===== src/rtl/trade_pkg.sv =====
// Shared types for the multi-channel mean-reversion engine: position encoding
// and the stage-1 band record handed from the band calculator to the FSM stage.
package trade_pkg;
    localparam int DEF_DATA_W = 16;
    localparam int DEF_NUM_CH = 4;
    localparam int DEF_CH_W   = $clog2(DEF_NUM_CH);

    typedef enum logic [1:0] {
        FLAT  = 2'd0,
        LONG  = 2'd1,
        SHORT = 2'd2
    } pos_t;

    typedef struct packed {
        logic [DEF_DATA_W-1:0] mid;
        logic [DEF_DATA_W-1:0] upper;
        logic [DEF_DATA_W-1:0] lower;
        logic                  trend;
        logic [DEF_DATA_W-1:0] price;
        logic [DEF_CH_W-1:0]   ch;
        logic                  valid;
    } band_t;
endpackage


===== src/rtl/trade_band_calc.sv =====
// Stage 1: registers the mean, the saturating entry band around it and the
// trend flag for one sample; out-of-range channels never become valid.
module trade_band_calc
    import trade_pkg::*;
#(
    parameter int DATA_W = DEF_DATA_W,
    parameter int NUM_CH = DEF_NUM_CH,
    parameter int CH_W   = $clog2(NUM_CH)
) (
    input  logic              clk,
    input  logic              rst,
    input  logic              in_valid,
    input  logic [CH_W-1:0]   in_ch,
    input  logic [DATA_W-1:0] short_sma,
    input  logic [DATA_W-1:0] long_sma,
    input  logic [DATA_W-1:0] current_data,
    input  logic [DATA_W-1:0] entry_thresh,
    output band_t             band
);
    logic [DATA_W:0]   sma_sum;
    logic [DATA_W-1:0] mid;
    logic [DATA_W:0]   upper_sum;
    logic              ch_ok;

    assign sma_sum   = {1'b0, short_sma} + {1'b0, long_sma};
    assign mid       = sma_sum[DATA_W:1];
    // The extra carry bit tells us the upper bound overflowed and must clamp.
    assign upper_sum = {1'b0, mid} + {1'b0, entry_thresh};
    assign ch_ok     = int'(in_ch) < NUM_CH;

    always_ff @(posedge clk) begin
        if (rst) begin
            band <= '0;
        end else begin
            band.valid <= in_valid && ch_ok;
            band.ch    <= in_ch;
            band.price <= current_data;
            band.trend <= short_sma > long_sma;
            band.mid   <= mid;
            band.upper <= upper_sum[DATA_W] ? {DATA_W{1'b1}} : upper_sum[DATA_W-1:0];
            band.lower <= (mid > entry_thresh) ? (mid - entry_thresh) : '0;
        end
    end
endmodule


===== src/rtl/trade_mean_rev_mc.sv =====
// Multi-channel mean-reversion signal engine: stage-1 band calculation, then a
// per-channel position FSM with post-exit cooldown producing buy/sell pulses.
module trade_mean_rev_mc
    import trade_pkg::*;
#(
    parameter int DATA_W   = DEF_DATA_W,
    parameter int NUM_CH   = DEF_NUM_CH,
    parameter int CH_W     = $clog2(NUM_CH),
    parameter int COOLDOWN = 8
) (
    input  logic              clk,
    input  logic              rst,
    input  logic              in_valid,
    input  logic [CH_W-1:0]   in_ch,
    input  logic [DATA_W-1:0] short_sma,
    input  logic [DATA_W-1:0] long_sma,
    input  logic [DATA_W-1:0] current_data,
    input  logic [DATA_W-1:0] entry_thresh,
    output logic              out_valid,
    output logic [CH_W-1:0]   out_ch,
    output logic              buy_signal,
    output logic              sell_signal,
    output logic [1:0]        pos_state
);
    // Handshake: in_valid qualifies a sample and there is no ready, so one sample
    // is taken every cycle; out_valid qualifies out_ch/buy/sell/pos_state for
    // exactly one cycle, two cycles after the sample was presented.
    localparam int CD_W = (COOLDOWN < 1) ? 1 : $clog2(COOLDOWN + 1);

    band_t           band;
    pos_t            pos_q [NUM_CH];
    logic [CD_W-1:0] cd_q  [NUM_CH];
    pos_t            cur_pos, nxt_pos;
    logic [CD_W-1:0] cur_cd, nxt_cd;
    logic            nxt_buy, nxt_sell;

    trade_band_calc #(
        .DATA_W (DATA_W),
        .NUM_CH (NUM_CH),
        .CH_W   (CH_W)
    ) u_band (
        .clk          (clk),
        .rst          (rst),
        .in_valid     (in_valid),
        .in_ch        (in_ch),
        .short_sma    (short_sma),
        .long_sma     (long_sma),
        .current_data (current_data),
        .entry_thresh (entry_thresh),
        .band         (band)
    );

    assign cur_pos = pos_q[band.ch];
    assign cur_cd  = cd_q[band.ch];

    always_comb begin
        nxt_pos  = cur_pos;
        nxt_cd   = cur_cd;
        nxt_buy  = 1'b0;
        nxt_sell = 1'b0;
        case (cur_pos)
            FLAT: begin
                // A blocked sample only counts down; the one reaching zero stays blocked.
                if (cur_cd != '0) begin
                    nxt_cd = cur_cd - CD_W'(1);
                end else if (band.trend && (band.price < band.lower)) begin
                    nxt_pos = LONG;
                    nxt_buy = 1'b1;
                end else if (!band.trend && (band.price > band.upper)) begin
                    nxt_pos  = SHORT;
                    nxt_sell = 1'b1;
                end
            end
            LONG: begin
                if (band.price >= band.mid) begin
                    nxt_pos  = FLAT;
                    nxt_sell = 1'b1;
                    nxt_cd   = CD_W'(COOLDOWN);
                end
            end
            SHORT: begin
                if (band.price <= band.mid) begin
                    nxt_pos = FLAT;
                    nxt_buy = 1'b1;
                    nxt_cd  = CD_W'(COOLDOWN);
                end
            end
            default: nxt_pos = FLAT;
        endcase
    end

    always_ff @(posedge clk) begin
        if (rst) begin
            for (int i = 0; i < NUM_CH; i++) begin
                pos_q[i] <= FLAT;
                cd_q[i]  <= '0;
            end
            out_valid   <= 1'b0;
            out_ch      <= '0;
            buy_signal  <= 1'b0;
            sell_signal <= 1'b0;
            pos_state   <= 2'd0;
        end else begin
            out_valid   <= band.valid;
            buy_signal  <= band.valid && nxt_buy;
            sell_signal <= band.valid && nxt_sell;
            if (band.valid) begin
                out_ch          <= band.ch;
                pos_state       <= nxt_pos;
                pos_q[band.ch]  <= nxt_pos;
                cd_q[band.ch]   <= nxt_cd;
            end
        end
    end
endmodule

===== config.mk =====
export PLATFORM = asap7
export DESIGN_NAME = trade_mean_rev_mc
export DESIGN_NICKNAME = d
export VERILOG_FILES = /design/src/rtl/trade_pkg.sv /design/src/rtl/trade_band_calc.sv /design/src/rtl/trade_mean_rev_mc.sv
export SDC_FILE = /design/constraint.sdc
export NUM_CORES = 1
export LEC_CHECK = 0
export BUFFER_PORTS_ARGS = -buffer_cell BUFx2_ASAP7_75t_R
export CAP_MARGIN = 30
export CORE_MARGIN = 1.2
export CORE_UTILIZATION = 60
export CORNER = WC
export CTS_CLUSTER_SIZE = 8
export DETAILED_ROUTE_END_ITERATION = 7
export GPL_ROUTABILITY_DRIVEN = 1
export PLACE_DENSITY_LB_ADDON = 0.12
export SLEW_MARGIN = 20
export SYNTH_ARGS = -nofsm -noshare
export SYNTH_HDL_FRONTEND = slang
export SYNTH_SLANG_ARGS = --single-unit

===== constraint.sdc =====
# times in ps, capacitances in fF
create_clock -name clk -period 1710 [get_ports clk]
set_input_delay 171 -clock clk [delete_from_list [all_inputs] [get_ports clk]]
set_output_delay 171 -clock clk [all_outputs]
set_load 2 [all_outputs]

### Word level (Yosys, flattened, before mapping)

Memories as Yosys holds them, arrays and structs flattened. A register that Yosys moved wholly into a read port is not among the register bits.
Index checks and enable logic that the tools add are counted.

| storage, ports and cells | value |
|---|---|
| flip-flop bits (word level) | 75 |
| bits in writable memories | 24 |
| bits of input ports | 69 |
| output and inout port bits | 7 |
| word-level logic and storage cells | 70 |
| memories kept | 2 |

| cells by class | value |
|---|---|
| add/subtract/negate cells | 4 |
| magnitude comparators | 6 |
| equality and inequality tests | 2 |
| multiplexer cells | 33 |
| bitwise operators | 1 |
| reduce and logical (&&, ||, !) cells | 10 |

Memories:

| name | words | bits a word | read ports | clocked after Yosys merged registers in | write ports | RTL line | text |
|---|---|---|---|---|---|---|---|
| cd_q | 4 | 4 | 1 | 1 | 4 | trade_mean_rev_mc.sv:32 | `logic [CD_W-1:0] cd_q [NUM_CH];` |
| pos_q | 4 | 2 | 1 | 1 | 4 | trade_mean_rev_mc.sv:31 | `pos_t pos_q [NUM_CH];` |

Operators with widths:

| operator | count |
|---|---|
| $gt 16x16->1 | 3 |
| $add 16x16->17 | 2 |
| $mux 2 | 10 |
| $ge 16x16->1 | 1 |
| $le 16x16->1 | 1 |
| $lt 16x16->1 | 1 |
| $mux 16 | 1 |
| $mux 4 | 4 |
| $sub 16x16->16 | 1 |
| $mux 1 | 14 |
| $pmux 4 s3 | 1 |
| $pmux 2 s3 | 1 |
| $logic_and 1x1->1 | 4 |
| $pmux 1 s2 | 2 |
| $reduce_bool 4->1 | 1 |
| $reduce_or 2->1 | 2 |
| $reduce_or 4->1 | 1 |
| $sub 4x1->4 const B | 1 |
| $eq 2x1->1 const B | 1 |
| $eq 2x2->1 const B | 1 |
| $logic_not 2->1 | 1 |
| $logic_not 1->1 | 1 |
| $not 1->1 | 1 |

### Logic depth before layout (Yosys ltp)

Gate-level depths: netlist of the first run.

| depth | value |
|---|---|
| depth in word-level cells | 7 |
| depth in mapped cells | 16 |
| gate-level depth less buffers | 16 |

### Cells and area by module

A second synthesis of the first run with hierarchy kept.

| unflattened totals | value |
|---|---|
| cell total of the unflattened synthesis | 1023 |
| area, all modules | 121.145 um^2 |

By module, submodules not included:

| module | instances | cells each | area each (um^2) | sequential area each (um^2) |
|---|---|---|---|---|
| trade_band_calc | 1 | 618 | 75.962 | 19.829 |
| trade_mean_rev_mc | 1 | 405 | 45.183 | 9.040 |

### Worst setup path after synthesis of the first run

No wires, ideal clock.

| path | value |
|---|---|
| kind | input port to flip-flop |
| from | input port short_sma[0] |
| to | register u_band.band[49] (netlist name) |
| library setup time | 9.2 ps |
| data arrival time | 881.9 ps |
| data required time | 1700.8 ps |
| slack | 819.0 ps |
| stages | 16 |
| path buffers | 0 |
| cell sequence | AND2x2 > FAx1 > INVx1 > NAND2x1 > FAx1 > INVx1 > FAx1 > AO21x1 > OA33x2 > MAJx2 > AND4x1 > OA211x2 > OA211x2 > AOI211x1 > XNOR2x2 > OA21x2 |

| on the way | value |
|---|---|
| cells in the longest elaborated chain, start to end | 3 |

RTL lines:

| element | RTL line | text |
|---|---|---|
| from (decl) | trade_mean_rev_mc.sv:15 | `input logic [DATA_W-1:0] short_sma,` |
| $add 16x16->17 | trade_band_calc.sv:25 | `assign sma_sum = {1'b0, short_sma} + {1'b0, long_sma};` |
| $add 16x16->17 | trade_band_calc.sv:28 | `assign upper_sum = {1'b0, mid} + {1'b0, entry_thresh};` |
| $mux 16 | trade_band_calc.sv:40 | `band.upper <= upper_sum[DATA_W] ? {DATA_W{1'b1}} : upper_sum[DATA_W-1:0];` |

No other way between the ends.
A chain may end at the register's enable or synchronous reset.

### Worst setup path in the final report of the first run

| path | value |
|---|---|
| from | input port short_sma[0] |
| to | register u_band.band[50] (netlist name) |

| on the way | value |
|---|---|
| cells in the longest elaborated chain, start to end | 3 |

RTL lines:

| element | RTL line |
|---|---|
| $add 16x16->17 | trade_band_calc.sv:25 |
| $add 16x16->17 | trade_band_calc.sv:28 |
| $mux 16 | trade_band_calc.sv:40 |

No other way between the ends.

==> impl_metrics.toml, run 1 <==
[clock_tree]
clk_latency_ps = 99
cts_resized = 0
cts_made_buffers = 9
cts_max_path_buffers = 2
path_clk_slew_ps = 45
numClockSinks = 99
cts_tree = "done"
cts_hold_buffers = 0
cts_root_buf = "BUFx4"
h-tree-depth = 3
cts_setup_buffers = 0

[synthesis]
synth_top_area_share_pct = 23.9
ys_seq_area_share_pct = 23.9
synthTopCellsByArea = "DFFHQNx1 (24%), XNOR2x2 (8.1%), AND2x2 (6.2%)"
synth-warning-count = 1
syn_avg_cell_area_um2 = 0.126
syn_area_um2 = 121
yosysTopAreaCell = "DFFHQNx1"
synth_comb_area_leader = "compound AO/OA/AOI/OAI gates"
synthAdderAreaFrac_pct = 6.54
yosys.area_share.simple_pct = 22.4
synth_nets = 1031
netlist_instances = 958
synth_compound_area_share_pct = 28.7
ys.flop_type = "DFFHQNx1"
synth_cell_types = 47
synthXorXnorAreaFrac_pct = 12.0
synth-seq-cells = 99
async_flop_share_pct = 0

[routing]
wl_per_cell_um = 1.98
routed_wl_mm = 2.21
via_per_inst = 7.55
drtIter0Drc = 200
dr.pass1.iters = 4
final_antenna_net_count = 0
via_count = 8432
drc = 0

[global_routing]
grt_overflow = 0
grt_pass1_vias = 7433
grt_max_degree = 32
grt.total_usage_pct = 9.55
grt_pass1_wl_mm = 3.52

[flow_run]
maxCapViolCount = 0

[worst_setup_path]
critPathArrivalTime_ps = 972
reg2reg_depth = 11
crit_end = "u_band.band[50]"
endpoint_kind = "flop"
crit_fanout = 14
regToRegSetupSlack_ps = 973
path_class = "in -> reg"
required_ps = 1784
worst_r2r_endpoint = "pos_q[3][0]"
setup.worst_path.start_class = "primary input"
startpoint = "short_sma[0]"
rr_startpoint = "u_band.band[2]"

[finish]
syn2layout_area_growth_pct = 6.23
fin_nets = 1083
drive_gt1_share_pct = 46.2
n_antenna_cell = 0
final_cell_area_um2 = 128
fillers = 1084
stdcell_count = 1117
final_common_cell = "DFFHQNx1"
layout_common_cells = "DFFHQNx1 (99), INVx1 (98), AND2x2 (86), BUFx2 (79), XNOR2x2 (61)"

[floorplanning]
die_w_um = 16.6
core_um2 = 194
boundaryPins = 76
die_y_um = 16.6
fp-row-count = 51
start_util_pct = 62.2
dieArea_um2 = 275

[timing]
finalHoldViolations = 0
rsz0062_at_grt = "no"
min_period_ps = 898
holdWs_ps = 77.8
min_period_over_period_pct = 52.5
setup_viol = 0
tightest_slew_ps = 199
tns_ps = 0
clock.fmax_mhz = 1110
slew_viol_final = 0
clock_skew_ps = 7.43
slew_headroom_pct = 37.9

[outcome]
status = "completed"

[power_and_ir_drop]
ir_worst_vdd_mv = 0.597
power_density_nw_per_um2 = 1550
p_leak_nw = 1390

[place]
dp_hpwl_mm = 1.83
io_buffers = 75
gp_congestion = 0.611
placed_cells = 1101
placedInstanceArea_um2 = 126

[min_path]
worstHoldPathType = "reg -> reg"
worst min-delay path by stage:
stage                start     endpoint  slack, ps  depth (start not counted)
2_1_floorplan   cd_q[3][1]   cd_q[3][1]         75                          1
3_3_place_gp    cd_q[3][1]   cd_q[3][1]         77                          1
3_5_place_dp    cd_q[3][1]   cd_q[3][1]         78                          1
4_1_cts         cd_q[3][1]   cd_q[3][1]         78                          1
5_1_grt         cd_q[3][1]   cd_q[3][1]         83                          1
6_report       pos_q[3][1]  pos_q[3][1]         78                          1
Yosys cell counts, types with 2 or more instances:
library cell,number
XOR2x2,25
BUFx2,23
AO211x2,6
XNOR2x2,61
OR4x1,13
NOR3x1,4
BUFx3,7
MAJx2,54
INVx1,99
AO22x1,13
FAx1,4
AOI211x1,6
AO21x1,58
AO31x2,5
OR2x2,19
NOR2x1,36
AO221x1,13
DFFHQNx1,99
OA31x2,3
NOR2x2,8
AND2x2,86
BUFx6f,6
OA33x2,2
OA22x2,7
NAND3x1,3
XNOR2x1,3
NAND2x1,50
OA21x2,44
OAI22x1,6
OR5x1,4
AO32x1,2
OA211x2,48
AND4x1,6
AND5x1,3
AND3x1,21
AOI221x1,4
OAI21x1,31
OR3x1,34
AOI22x1,15
AOI21x1,20
kinds of logic after synthesis:
kind of cell,Yosys count
AOI/OAI and AO/OA,285
xor gates and xnor gates,90
adders and majority gates,58
buffers and inverters,136
DFF,99
and+or+nand+nor,290
report_power, final:
part           internal [mW]  leakage, nW  switching (mW)
logic                 0.0492         1080          0.0448
clock network         0.0187         42.1          0.0183
registers             0.0621          274         0.00432
registers in the layout (all words and copies together) (netlist names):
| name | count |
|---|---|
| cd_q | 16 |
| buy_signal | 1 |
| sell_signal | 1 |
| pos_q | 8 |
| u_band.band | 68 |
| out_valid | 1 |
| pos_state | 2 |
| out_ch | 2 |
critical path, stage by stage:
cell     delay [ps]
BUFx2            32
AND2x2           37
FAx1            136
INVx1            39
NAND2x1          24
FAx1             53
AO211x2          62
OA211x2          40
MAJx2            40
MAJx2            40
AO211x2          45
AO221x1          45
AO21x1           47
AO21x1           86
OA31x2           74
area by class of cell:
cell class | instances | area, um2 | area share (%)
clock buffers | 13 | 1.98 | 1.55
multi-input cells | 723 | 84.2 | 65.6
clock inverters | 3 | 0.277 | 0.216
well taps | 102 | 2.97 | 2.32
inverters | 99 | 4.34 | 3.39
flip-flops and latches | 99 | 28.9 | 22.5
repair buffers | 78 | 5.69 | 4.43
routing by layer:
| metal | GRT usage [%] | routed length, um |
|---|---|---|
| M7 | 0 | 0 |
| M6 | 0 | 0 |
| M5 | 2.24 | 54 |
| M4 | 2.42 | 188 |
| M3 | 17.7 | 1020 |
| M2 | 24.1 | 953 |
metrics by stage:
step / power (mW) / setup WS, ps / util [%]
floorplan: 0.154 / 819 / -
global placement: 0.163 / 716 / 64.9
detailed placement: 0.164 / 705 / 64.9
CTS: 0.199 / 812 / 66.1
global route: 0.205 / 784 / 66.1
finish: 0.199 / 812 / 66.1
Note: power is estimated with default switching activity, not from simulation.
==> run 2: changes to the inputs <==
--- a/config.mk
+++ b/config.mk
@@ -5,10 +5,11 @@
 export SDC_FILE = /design/constraint.sdc
 export NUM_CORES = 1
 export LEC_CHECK = 0
+export ABC_AREA = 1
 export BUFFER_PORTS_ARGS = -buffer_cell BUFx2_ASAP7_75t_R
 export CAP_MARGIN = 30
 export CORE_MARGIN = 1.2
-export CORE_UTILIZATION = 60
+export CORE_UTILIZATION = 56
 export CORNER = WC
 export CTS_CLUSTER_SIZE = 8
 export DETAILED_ROUTE_END_ITERATION = 7
==> constraint.sdc (replaced) <==
# times in ps, capacitances in fF
create_clock -name clk -period 800 [get_ports clk]
set_input_delay 80 -clock clk [delete_from_list [all_inputs] [get_ports clk]]
set_output_delay 80 -clock clk [all_outputs]
set_load 2 [all_outputs]
==> impl_metrics.toml, run 2 <==
[outcome]
status = "completed"

[finish]
syn2layout_area_growth_pct = 8.77
final_cell_area_um2 = 137
largest_reg_flops = 68
drive_gt1_share_pct = 26.4
regMostFlops = "u_band.band"
n_antenna_cell = 0
layout_common_cells = "INVx1 (181), NAND2x1 (112), AOI21x1 (108), OAI21x1 (99), DFFHQNx1 (99)"
biggestRegsByFlops = "u_band.band (68), cd_q (16), pos_q (8)"
final_common_cell = "INVx1"
fin_nets = 1251
post-route-util_pct = 61.8

[routing]
dr.pass1.iters = 4
drtIter0Drc = 125
final_antenna_net_count = 0
drc = 0
via_per_inst = 6.69
routed_wl_mm = 2.24
via_count = 8655
wl_per_cell_um = 1.73

[clock_tree]
path_clk_slew_ps = 43
cts_made_buffers = 9
cts_root_buf = "BUFx4"
cts_max_path_buffers = 2
cts_setup_buffers = 0
cts_hold_buffers = 0
h-tree-depth = 3
numClockSinks = 99
cts_resized = 0
clk_latency_ps = 99
cts_tree = "done"

[synthesis]
synth_common_cells = "INVx1 (182), NAND2x1 (112), AOI21x1 (108), DFFHQNx1 (99), OAI21x1 (99)"
synth_compound_area_share_pct = 27.6
syn_area_um2 = 126
synth_top_area_share_pct = 22.9
synthTopCellsByArea = "DFFHQNx1 (23%), AOI21x1 (10%), OAI21x1 (9.1%)"
ys.flop_type = "DFFHQNx1"
synthAdderAreaFrac_pct = 3.04
synth-seq-cells = 99
synth_comb_area_leader = "simple AND/OR/NAND/NOR gates"
yosys.area_share.simple_pct = 30.2
syn_avg_cell_area_um2 = 0.116
netlist_instances = 1092
yosysMostFrequentCell = "INVx1"
async_flop_share_pct = 0
synthXorXnorAreaFrac_pct = 8.53
yosysTopAreaCell = "DFFHQNx1"
synth_nets = 1165
synth-warning-count = 1
ys_seq_area_share_pct = 22.9
synth_cell_types = 36

[floorplanning]
start_util_pct = 56.8
fp-row-count = 55
core_um2 = 222
dieArea_um2 = 303
die_y_um = 17.4
die_w_um = 17.4
boundaryPins = 76

[timing]
tns_ps = 0
min_period_over_period_pct = 80.9
tightest_slew_ps = 211
slew_viol_final = 0
clock.fmax_mhz = 1550
clock_skew_ps = 10.2
min_period_ps = 647
finalHoldViolations = 0
rsz0062_at_grt = "no"
slew_headroom_pct = 34.1
setup_viol = 0

[worst_setup_path]
path_cells = "BUFx2, AND2x2, FAx1, INVx1, NAND2x1, AOI21x1, NAND2x1, NAND2x1, NAND2x1, AOI21x1, NOR2x2, AND2x2, AO21x1, NAND2x1, NAND2x1, AOI21x1, BUFx3, AOI21x1"
critPathMaxStageDelay_ps = 53
endpoint_kind = "flop"
reg2reg_depth = 12
critPathMostFrequentCell = "NAND2x1"
crit_fanout = 15
setup.worst_path.start_class = "primary input"
required_ps = 868
crit_slowest_cell = "BUFx3"
critPathArrivalTime_ps = 715
path_class = "in -> reg"

[place]
gp_congestion = 0.591
dp_hpwl_mm = 1.95
io_buffers = 75
placedInstanceArea_um2 = 134

[power_and_ir_drop]
ir_worst_vdd_mv = 1.36
power_density_nw_per_um2 = 2940
p_leak_nw = 1420

[global_routing]
grt_max_degree = 36
grt_pass1_wl_mm = 3.75
grt_overflow = 0
grt_pass1_vias = 8279
grt.total_usage_pct = 9.25

[min_path]
worstHoldPathCells = 2
worstHoldPathType = "in -> reg"

[flow_run]
maxCapViolCount = 0
==> run 2: cell types whose count changed in the layout (fill, tap and decap cells not counted), sizes merged, moves of 31 or more <==
cell and delta:
MAJ -31, OA211 -39, INV +88, AND2 -33, XNOR2 -35, NOR2 +64, AOI21 +88, NAND2 +76
OAI21 +68
==> run 2: power breakdown <==
group          total (mW)  switching [mW]  internal (mW)
clock              0.0730          0.0415         0.0314
combinational       0.193           0.110         0.0816
sequential          0.137         0.00727          0.130
total               0.403           0.159          0.243
==> run 2: cell families after synthesis <==
logic type,Yosys count
xor gates and xnor gates,67
adders and majority gates,27
DFF,99
buffers and inverters,203
and+or+nand+nor,390
AOI/OAI and AO/OA,306
==> run 2: stage by stage <==
step,hold WS [ps],power (mW),std cells,setup WS [ps]
floorplan,90.3,0.311,1092,104
global placement,94.4,0.334,1268,64.2
detailed placement,95.1,0.335,1268,53.3
CTS,1.44,0.405,1284,155
global route,2.39,0.419,1293,129
finish,9.56,0.403,1293,153
==> run 2: layer usage <==
metal,global-route usage (%),wire length (um)
M2,21.1,916
M5,1.75,42
M6,0,0
M4,1.52,112
M3,20.1,1170
M7,0,0
==> run 2: area by class of cell <==
type	count	area [um2]
fill	1289	84.9
inverter	188	8.33
clock inverter	5	1.17
multi-input combinational	790	87.6
clock buffer	11	1.47
sequential	99	28.9
timing repair buffer	90	6.66
tap	110	3.21
==> run 2: path summary, 6_finish.rpt <==
check	start	endpoint	slack, ps
worst max-delay path	long_sma[0]	u_band.band[40]	153
worst min-delay path	in_ch[0]	u_band.band[1]	10
worst max register to register	u_band.band[1]	pos_q[3][1]	183
worst min register to register	out_ch[1]	out_ch[1]	95
==> run 2: critical path: cells and delay by family <==
| family | cells | cell delay [ps] |
|---|---|---|
| compound gates | 5 | 148 |
| fa+ha+maj | 1 | 48 |
| buf+inv | 3 | 127 |
| simple gates | 9 | 303 |
==> run 3: changes to the inputs <==
==> constraint.sdc (replaced) <==
# times in ps, capacitances in fF
create_clock -name clk -period 530 [get_ports clk]
set_input_delay 53 -clock clk [delete_from_list [all_inputs] [get_ports clk]]
set_output_delay 53 -clock clk [all_outputs]
set_load 2 [all_outputs]
==> impl_metrics.toml, run 3 (synthesis results as in run 2) <==
[outcome]
status = "finished with violations"
violations = "setup timing"

[floorplanning]
die_y_um = 17.4
fp-row-count = 55
dieArea_um2 = 303
die_w_um = 17.4
boundaryPins = 76
start_util_pct = 56.8
core_um2 = 222

[finish]
layout_common_cells = "BUFx2 (344), INVx1 (176), NAND2x1 (112), AOI21x1 (108)"
final_common_cell = "BUFx2"
biggestRegsByFlops = "u_band.band (68), cd_q (16), pos_q (8)"
final_cell_area_um2 = 162
regMostFlops = "u_band.band"
stdcell_count = 1601
largest_reg_flops = 68
fin_nets = 1559
n_antenna_cell = 0
drive_gt1_share_pct = 42.4
syn2layout_area_growth_pct = 28.3

[clock_tree]
cts_tree = "done"
path_clk_slew_ps = 45
cts_max_path_buffers = 2
numClockSinks = 99
cts_made_buffers = 9
cts_root_buf = "BUFx4"
clk_latency_ps = 99
h-tree-depth = 3

[routing]
via_per_inst = 6.20
final_antenna_net_count = 0
wl_m2_um = 926
wl_per_cell_um = 1.52
dr.pass1.iters = 3
drtIter0Drc = 144
via_count = 9930
wl_m3_mm = 1.32
routed_wl_mm = 2.43
wl_m4_um = 132
drc = 0

[worst_setup_path]
crit_buf_inv = 6
path_class = "in -> reg"
setup.worst_path.start_class = "primary input"
required_ps = 599
critPathMostFrequentCell = "AOI21x1"
reg2reg_depth = 10
path_cells = "BUFx12f, AND2x4, FAx1, INVx1, BUFx3, XOR2x2, INVx3, FAx1, INVx1, AOI21x1, AOI21x1, OAI21x1, AO21x1, NAND2x1, NAND2x1, AOI21x1, BUFx6f, AOI21x1"
critPathArrivalTime_ps = 615
regToRegSetupSlack_ps = 17
worst_r2r_endpoint = "pos_q[3][0]"
critPathMaxStageDelay_ps = 54
endpoint_kind = "flop"
worst-path-stages = 18
rr_startpoint = "u_band.band[1]"
crit_fanout = 8
path_delay_family = "buffers and inverters"
crit_slowest_cell = "XOR2x2"

[timing]
slew_viol_final = 0
holdWs_ps = 7.21
min_period_ps = 545
tightest_slew_ps = 200
clock_skew_ps = 9.22
min_period_over_period_pct = 103
setup_viol = 31
rsz0062_at_grt = "yes"
finalHoldViolations = 0
setup_ws_ps = -15.4
clock.fmax_mhz = 1830
slew_headroom_pct = 37.6

[global_routing]
grt_pass1_wl_mm = 4.06
grt_pass1_vias = 9403
grt.total_usage_pct = 9.93
grt_overflow = 0
grt_max_degree = 46

[place]
dp_hpwl_mm = 2.13
placed_cells = 1536
pre_cts_ws_ps = -139
io_buffers = 75
placedInstanceArea_um2 = 155
gp_congestion = 0.572

[power_and_ir_drop]
ir_worst_vdd_mv = 2.26
power_density_nw_per_um2 = 4100
p_total_uw = 664
p_leak_nw = 1820

[min_path]
min_from = "current_data[15]"
hold-path-endpoint = "u_band.band[18]"
worstHoldPathCells = 3
worstHoldPathType = "in -> reg"

[flow_run]
maxCapViolCount = 0
-- run 3: changes by cell type in the layout (fill, tap and decap cells not counted), sizes merged --
cell,change
BUF,+307
INV,+1
-- run 3: worst reg2reg max path, stage by stage, from the launching register on --
cell	delay (ps)
DFFHQNx1	121
INVx3	34
BUFx2	51
AOI21x1	23
AO221x1	57
NOR2x1	27
NAND2x1	22
NOR2x1	26
AND4x1	57
AOI21x1	45
OAI21x1	27
-- run 3: final cells by class --
type / instances / area [um2]
clock buffers: 10 / 0.991
clock inverters: 6 / 1.30
fillers: 1263 / 60.3
inverters: 188 / 8.43
multi-input cells: 790 / 88.2
flip-flops and latches: 99 / 28.9
well taps: 110 / 3.21
repair buffers: 398 / 30.9
-- run 3: report_power, final --
part / internal, mW / switching, mW / total, mW
clock network: 0.0328 / 0.0626 / 0.0954
logic: 0.176 / 0.184 / 0.361
registers: 0.196 / 0.0107 / 0.207
-- run 3: worst max-delay path by stage --
stage            startpoint         endpoint  slack [ps]
3_5_place_dp   short_sma[0]  u_band.band[34]        -139
4_1_cts         long_sma[0]  u_band.band[34]         -20
5_1_grt        short_sma[0]  u_band.band[41]         -34
6_report       short_sma[0]  u_band.band[42]         -15
2_1_floorplan  short_sma[0]  u_band.band[33]        -136
3_3_place_gp   short_sma[0]  u_band.band[20]        -125
-- run 3: repair_timing --
action / in CTS / in global routing
cloned: 1 / 1
pin swaps: 23 / 41
endpoints found under the setup margin: 32 / 50
setup buffers: 6 / 14
gates resized for setup: 13 / 16
hold buffers: 20 / 7
hold endpoints to repair: 20 / 7
-- run 3: layer usage --
metal  up-vias  GRT usage (%)  share of wire (%)
M2        5253           21.7                 38
M4          47           1.66                5.4
M1        4334              -                  -
M5           0           1.79                2.0
M6           0              0                  0
M3         296           22.4                 54
M7           -              0                  0
-- run 3: stage by stage --
stage               utilization [%]  TNS (ps)
finish                         72.9      -384
floorplan                         -     -3574
global route                   72.9      -937
detailed placement             69.6     -4090
global placement               69.6     -3680
CTS                            71.8      -289
